**src/rtl/lfsr_prng_stream.sv**
```systemverilog
// ============================================================================
// Module   : lfsr_prng_stream
// Brief    : Parametrised Fibonacci LFSR emitting one word per STEPS shifts over a
//            valid/ready stream, with runtime reseed, zero-seed substitution and period-wrap flag.
// Revision : 1.0
// ============================================================================
`default_nettype none

module lfsr_prng_stream #(
    parameter int               WIDTH = 8,
    parameter logic [WIDTH-1:0] TAPS  = 8'hB8,
    parameter logic [WIDTH-1:0] SEED  = 8'hAA,
    parameter int               STEPS = 1
) (
    input  logic             clk,
    input  logic             rst_n,
    input  logic             i_en,
    input  logic             i_load,
    input  logic [WIDTH-1:0] i_seed_in,
    input  logic             i_out_ready,
    output logic             o_out_valid,
    output logic [WIDTH-1:0] o_random,
    output logic             o_lockup,
    output logic             o_period_wrap
);

    localparam int               C_CNT_W     = $clog2(STEPS + 1);
    localparam logic [C_CNT_W-1:0] C_CNT_LAST = C_CNT_W'(STEPS - 1);
    localparam logic [WIDTH-1:0] C_ONE       = WIDTH'(1);
    localparam logic [WIDTH-1:0] C_SEED_SAFE = (SEED == '0) ? C_ONE : SEED;

    generate
        if (WIDTH < 3 || WIDTH > 32) begin : g_bad_width
            $error("lfsr_prng_stream: WIDTH must be 3..32");
        end
        if (STEPS < 1 || STEPS > WIDTH) begin : g_bad_steps
            $error("lfsr_prng_stream: STEPS must be 1..WIDTH");
        end
    endgenerate

    typedef enum logic [0:0] {
        S_FILL = 1'b0,
        S_HOLD = 1'b1
    } state_t;

    state_t             r_state;
    logic [WIDTH-1:0]   r_q;
    logic [WIDTH-1:0]   r_seed;
    logic [C_CNT_W-1:0] r_cnt;
    logic               r_valid;
    logic [WIDTH-1:0]   r_random;
    logic               r_lockup;
    logic               r_wrap;

    logic               w_fb;
    logic [WIDTH-1:0]   w_q_next;
    logic               w_seed_zero;
    logic [WIDTH-1:0]   w_seed_safe;

    assign w_fb        = ^(r_q & TAPS);
    assign w_q_next    = {r_q[WIDTH-2:0], w_fb};
    assign w_seed_zero = (i_seed_in == '0);
    assign w_seed_safe = w_seed_zero ? C_ONE : i_seed_in;

    // Reseed wins over fill/hold; a word accepted on the same edge is simply gone either way.
    always_ff @(posedge clk or negedge rst_n) begin
        if (!rst_n) begin
            r_state  <= S_FILL;
            r_q      <= C_SEED_SAFE;
            r_seed   <= C_SEED_SAFE;
            r_cnt    <= '0;
            r_valid  <= 1'b0;
            r_random <= '0;
            r_lockup <= 1'b0;
            r_wrap   <= 1'b0;
        end else begin
            r_lockup <= 1'b0;
            r_wrap   <= 1'b0;
            if (i_load) begin
                r_q      <= w_seed_safe;
                r_seed   <= w_seed_safe;
                r_cnt    <= '0;
                r_valid  <= 1'b0;
                r_state  <= S_FILL;
                r_lockup <= w_seed_zero;
            end else begin
                case (r_state)
                    S_FILL: begin
                        if (i_en) begin
                            r_q    <= w_q_next;
                            r_wrap <= (w_q_next == r_seed);
                            if (r_cnt == C_CNT_LAST) begin
                                r_cnt    <= '0;
                                r_random <= w_q_next;
                                r_valid  <= 1'b1;
                                r_state  <= S_HOLD;
                            end else begin
                                r_cnt <= r_cnt + 1'b1;
                            end
                        end
                    end
                    S_HOLD: begin
                        if (i_out_ready) begin
                            r_valid <= 1'b0;
                            r_state <= S_FILL;
                        end
                    end
                    default: r_state <= S_FILL;
                endcase
            end
        end
    end

    assign o_out_valid   = r_valid;
    assign o_random      = r_random;
    assign o_lockup      = r_lockup;
    assign o_period_wrap = r_wrap;

endmodule

`default_nettype wire

```
**config.mk**
```make
export PLATFORM = ihp-sg13g2
export DESIGN_NAME = lfsr_prng_stream
export DESIGN_NICKNAME = d
export VERILOG_FILES = /design/src/rtl/lfsr_prng_stream.sv
export SDC_FILE = /design/constraint.sdc
export NUM_CORES = 1
export LEC_CHECK = 0
export BUFFER_PORTS_ARGS = -buffer_cell sg13g2_buf_1
export CAP_MARGIN = 10
export CORE_MARGIN = 20
export CORE_UTILIZATION = 39
export DETAILED_ROUTE_END_ITERATION = 6
export PLACE_DENSITY = 0.64
export SETUP_SLACK_MARGIN = 0.5
export SLEW_MARGIN = 25
export SYNTH_ARGS = -nofsm -noshare
export SYNTH_HDL_FRONTEND = slang
export SYNTH_SLANG_ARGS = --single-unit
```
**constraint.sdc**
```tcl
create_clock -name clk -period 1.2 [get_ports clk]
set_clock_uncertainty 0.15 [all_clocks]
set_input_delay 0.06 -clock clk [delete_from_list [all_inputs] [get_ports clk]]
set_output_delay 0.06 -clock clk [all_outputs]
set_load 0.01 [all_outputs]
```
==> results of run 1 <==
## area by class of cell
cell class              count  area (um2)
repair buffers             55         515
clock buffers               5        72.6
fillers                   312        2620
flip-flops and latches     28        1390
inverters                   8        43.5
multi-input cells          76         813
## power groups by stage
stage	combinational, mW	clock [mW]	sequential (mW)
after floorplan	0.146	0	1.48
after global placement	0.243	0	1.48
after detailed placement	0.250	0	1.48
after CTS	0.283	0.344	1.46
after global routing	0.380	0.381	1.48
final	0.343	0.334	1.47
## worst paths after layout
path / start / endpoint / cells past startpoint
worst max register to register: r_state$_DFF_PN0_ / o_period_wrap$_DFF_PN0_ / 4
worst max-delay path: r_state$_DFF_PN0_ / o_period_wrap$_DFF_PN0_ / 4
worst min register to register: r_seed[6]$_DFFE_PN0P_ / r_seed[6]$_DFFE_PN0P_ / 2
min in group asynchronous: rst_n / r_q[2]$_DFFE_PN0P_ / 1
worst min-delay path: i_seed_in[7] / o_lockup$_DFF_PN0_ / 2
max in group asynchronous: rst_n / r_seed[5]$_DFFE_PN1P_ / 3
## stage by stage
step	power [mW]	utilization	hold WS (ns)	worst slack [ns]	cell area, um2
floorplan	1.62	-	-0.0268	0.170	2290
global placement	1.72	0.457	0.0640	0.146	2490
detailed placement	1.73	0.457	0.0691	0.115	2490
CTS	2.09	0.485	-0.141	0.200	2640
global route	2.24	0.520	-0.141	0.166	2830
finish	2.15	0.520	-0.130	0.213	2830
## cells in the final DEF (no fill, tap or decap), types with 6 or more instances in the layout
master / n
dfrbpq_1: 20
nand2_1: 9
o21ai_1: 19
buf_2: 11
inv_1: 8
buf_4: 7
nor2_1: 6
xnor2_1: 6
dfrbpq_2: 8
a21oi_1: 8
buf_1: 37
## worst max-delay path, stage by stage, from the launching register on
cell and delay (ns):
dfrbpq_1 0.18, nand2b_2 0.11, or2_2 0.16, or4_1 0.17
nor3_2 0.09
## logic make-up (layout without fill, tap and decap cells)
group	Yosys count	count (layout)	synth area share
flops	28	28	0.606
compound gates	28	28	0.112
buf+inv	15	68	0.0497
simple gates	33	33	0.129
xor+xnor	11	11	0.0706
mux	4	4	0.0321
## flip-flops by register name, indices dropped and copies added (netlist names)
register and count:
r_seed 8, o_out_valid 1, r_state 1, o_random 8, r_q 8, o_lockup 1
o_period_wrap 1
## routing by layer
metal / wire [um] / up-vias / GRT usage / share of wire
Metal1: - / 522 / - / -
Metal2: 2250 / 402 / 0.0974 / 0.55
Metal3: 1820 / 4 / 0.0714 / 0.44
Metal4: 18 / 0 / 0 / 0.0044
Metal5: 0 / - / 0 / 0
## timing repair
item | 4_1_cts | 5_1_grt
setup buffers | 7 | 11
setup endpoints to repair | 27 | 32
gates cloned | 0 | 0
endpoints found under the hold margin | 19 | 19
gates resized for setup | 15 | 21
pin swaps | 3 | 4
==> metrics, run 1 <==
critical path class=reg -> reg; CTS tree=done; most frequent cells after synthesis=dfrbpq_1 (28), o21ai_1 (19), nand2_1 (10); max-fanout violation count=0; Final Max Slew Viols=0; gr ovfl total=0; Ports=24; Clock Path Buffers=2; dpl cells=roughly 150; Mean Syn Cell Area=about 19 um2; total global-route track usage=0.0415; Syn Inst Count=approximately 120; RSZ-0062 raised after global routing=true; Final Critical Period=0.987 ns; First-pass DRT Iterations=4; tap cell count=0; sequential area share after synthesis=0.606; Area Overhead vs Synth=25.1%; CTS sink cnt=28; CTS H-tree depth=2; largest net degree at the start of global routing=9; r2r setup slk=about 0.21 ns; DP HPWL=2.96 mm; TritonCTS buffer count=5; overall via count from detail_route=928; n_diodes=0; relative slew slack=0.911; Hold WC Path Type=in -> reg; final setup TNS=0 ns; Final Non-Filler Cells=between 150 and 200; largest area contributor in the netlist=dfrbpq_1; overall routed net length=~4.1 mm; CTS clock-pin slew for the worst setup and hold paths=0.05 ns; core area=approximately 0.0054 mm2; top cells by area, synth=dfrbpq_1 (61%), o21ai_1 (7.6%), xnor2_1 (3.8%), a21oi_1 (3.6%), mux2_1 (3.2%); leak pwr=~180 nW; Synth Register Bits=28; startpoint types=flop; DRC viols=0; dominant synthesized flop cell=dfrbpq_1; routed len/inst=roughly 24 um; Required @ worst endpoint=around 1.1 ns; vias in the first global route=989; Total Nets Final=between 150 and 200; Max Cap Violations=0; maximum VDD drop=around 0.0038 V; Critical Path End Type=flop; f_max=between 1 and 1.5 GHz; Critical Path Fanout Max=4; count leader, synth=dfrbpq_1; worst skew pair latency=roughly 0.19 ns; Clk pwr share=0.155; failing checks=negative hold slack; post-route ant nets=0; Distinct cells, synth=20; top cell type's share of synthesized area=0.606; vias per inst=around 5.4; Die Wd=116 um; Worst-Margin Slew=~0.22 ns; Placer Congestion=roughly 0.53; Synth Warn #=1; initial antenna violation count=0; Starting Density=0.415; Tcrit/Tclk final=0.823; detailed router's first-iteration violation count=28; hold violation count in the final report=19; PortBufs=23; Hold WS=-0.130 ns; pwr dens=759 mW/mm2; Core Rows=19; status=complete, but fails checks; setup-violating endpoint count in the final report=0; first-pass GRT wire length=about 6 mm; layout cell share with drive strength beyond 1=0.227; CTS root buf=buf_4; Synth Cell Area=about 0.0023 mm2; syn_nets=approximately 130; Net Sw Frac=0.182; Die Ht=~120 um; full die area=between 0.01 and 0.015 mm2; switching power=about 390 uW; sequential power share=0.685; Int Pwr=roughly 1.8 mW; CP arrival=~0.90 ns; Comb power frac=0.159
No activity file was read; power rests on OpenSTA's default activity.
==> run 2, diff against run 1 <==
- ABC_AREA: unset -> 1
- clock period: 1.2 -> 1 ns (I/O delays scaled with it)
==> run 2 against run 1 <==
  * Synthesized cell count is 13% higher
  * Sequential share of layout area is 2.7 points lower
  * Critical path depth is 2 higher
  * Global-route usage is 0.24 points higher
  * First-iteration DRC count is 7.1% higher
  * Synthesized area is 4.4% higher
  * Fmax is 10% higher
  * Non-clock buffer count is 1 higher
  * Design area is 6.6% higher
  * Highest routed layer unchanged
  * The flow still finishes with violations (negative hold slack)
  * Combinational power is 17% higher
  * Clock power is 35% higher
==> metrics, run 2 <==
placed inst area=about 0.0026 mm2; Metal3 Wirelength=just over 2 mm; vias in the first global route=~1100; Clock Path Buffers=2; TritonCTS buffer count=5; DRC viols=0; Die Wd=between 100 and 150 um; Critical Path Fanout Max=8; Area Overhead vs Synth=27.7%; RR Endpoint=o_period_wrap$_DFF_PN0_; max-fanout violation count=0; critical path class=reg -> reg; CTS sink cnt=28; worst skew pair latency=~0.20 ns; leak pwr=roughly 170 nW; routed len/inst=roughly 22 um; f_max=roughly 1.1 GHz; commonest non-fill, non-tap cell in the layout=buf_1; Required @ worst endpoint=just over 0.9 ns; dpl cells=166; Ports=24; core area=~0.0056 mm2; gr ovfl total=0; relative slew slack=0.944; maximum VDD drop=roughly 0.0057 V; Final Max Slew Viols=0; Total Nets Final=208; Synth Warn #=1; most frequent cells in the layout=buf_1 (36), nand2_1 (16), buf_2 (16), inv_1 (15), dfrbpq_1 (15); count leader, synth=dfrbpq_1; overall routed net length=~4.3 mm; top cells by area, synth=dfrbpq_1 (58%), nand2_1 (5.8%), xor2_1 (5.5%), o21ai_1 (5.0%), inv_1 (4.6%); Final Non-Filler Cells=a little under 200; Synth Cell Area=roughly 0.0024 mm2; Hold WC Path Type=in -> reg; Die Ht=118 um; WL Metal2=2.19 mm; hold violation count in the final report=21; Worst-Margin Slew=between 0.1 and 0.15 ns; top cell type's share of synthesized area=0.581; PortBufs=23; CTS tree=done; Final Critical Period=0.896 ns; largest area contributor in the netlist=dfrbpq_1; syn_nets=between 100 and 150; CTS clock-pin slew for the worst setup and hold paths=roughly 0.050 ns; Core Rows=19; Starting Density=0.426; Syn Inst Count=between 100 and 150; Tcrit/Tclk final=0.896; post-route cell area=between 0.003 and 0.004 mm2; Synth Register Bits=28; n_diodes=0; Fillers=around 330; First-pass DRT Iterations=4; Max Cap Violations=0; Critical Path End Type=flop; detailed router's first-iteration violation count=30; first-pass GRT wire length=~6.6 mm; CTS H-tree depth=2; sequential area share after synthesis=0.581; Mean Syn Cell Area=17.6 um2; layout cell share with drive strength beyond 1=0.316; total global-route track usage=0.0438; CTS root buf=buf_4; Distinct cells, synth=21; hold-critical path endpoint=r_state$_DFF_PN0_; tap cell count=0; Crit Reg-Reg Startpoint=r_state$_DFF_PN0_; overall via count from detail_route=1025; initial antenna violation count=0; area of the multi-input gates=about 840 um2; largest net degree at the start of global routing=9; Hold WS=-0.0912 ns; setup-violating endpoint count in the final report=0; r2r setup slk=around 0.10 ns; Placer Congestion=0.514; status=complete, but fails checks; RSZ-0062 raised after global routing=true; CP arrival=about 0.82 ns; Seq. cell area=between 0.001 and 0.0015 mm2; vias per inst=between 5 and 6; WL Metal4=39 um; failing checks=negative hold slack; startpoint types=flop; DP HPWL=~3.3 mm; post-route ant nets=0; reg2reg path depth=6; WHS Path Cells=3; pwr dens=863 mW/mm2; dominant synthesized flop cell=dfrbpq_1; most frequent cells after synthesis=dfrbpq_1 (28), inv_1 (20), nand2_1 (19); final setup TNS=0 ns; top routing layer in use=Metal4; full die area=~0.014 mm2; Min-Delay Startpoint=i_en
[run 2: cell count changes after synthesis, moves of 5 or more]
cell	previous run	this run
nand3_1	1	7
nor2_2	0	5
inv_1	8	20
nand2_1	10	19
nor2_1	8	3
o21ai_1	19	13
[run 2: worst max path at each step]
stage	start	to
floorplan	r_state$_DFF_PN0_	o_period_wrap$_DFF_PN0_
global placement	r_q[5]$_DFFE_PN1P_	o_period_wrap$_DFF_PN0_
global route	r_state$_DFF_PN0_	o_period_wrap$_DFF_PN0_
CTS	r_q[2]$_DFFE_PN0P_	o_period_wrap$_DFF_PN0_
detailed placement	i_load	r_q[7]$_DFFE_PN1P_
finish	r_state$_DFF_PN0_	o_period_wrap$_DFF_PN0_
[run 2: per-stage QoR]
step           power (mW)  hold slack [ns]   util  worst slack [ns]
2_1_floorplan        1.94         -0.00299      -            0.0461
3_3_place_gp         2.06            0.106  0.469            0.0910
3_5_place_dp         2.07            0.104  0.469            0.0623
4_1_cts              2.59           -0.106  0.525             0.107
5_1_grt              2.71          -0.0982  0.544            0.0517
6_report             2.60          -0.0912  0.544             0.104
[run 2: metal layers]
| metal | global-route usage | up-vias |
|---|---|---|
| Metal1 | - | 568 |
| Metal2 | 0.102 | 446 |
| Metal3 | 0.0765 | 11 |
| Metal4 | 0 | 0 |
| Metal5 | 0 | - |
[run 2: critical path: stages, from the launching register on]
cell and delay [ns]:
dfrbpq_2 0.20, nor3_2 0.10, buf_8 0.12, nand2_2 0.05, nor2_2 0.06, nand2_2 0.05
a21oi_2 0.05
[run 2: cell families after synthesis]
group | after synthesis | synth area share
buffers and inverters | 23 | 0.0730
AO/OA/AOI/OAI | 22 | 0.0906
XOR/XNOR | 11 | 0.0676
AND/OR/NAND/NOR | 50 | 0.188
flip-flops | 28 | 0.581
[run 2: area by class of cell]
type,instances,area share
clock buffers,8,0.0313
inverters,21,0.0427
multi-input cells,83,0.277
flip-flops and latches,28,0.462
repair buffers,56,0.186
[run 2: repair_timing]
action,4_1_cts,5_1_grt
pin swaps,6,5
resized for setup,30,13
setup buffers,17,5
endpoints found under the hold margin,22,20
endpoints found under the setup margin,63,39
cloned,0,0
[run 2: where the power goes]
part | switching (mW) | internal (mW) | total (mW)
logic | 0.190 | 0.213 | 0.403
clock network | 0.233 | 0.219 | 0.452
registers | 0.0654 | 1.68 | 1.75
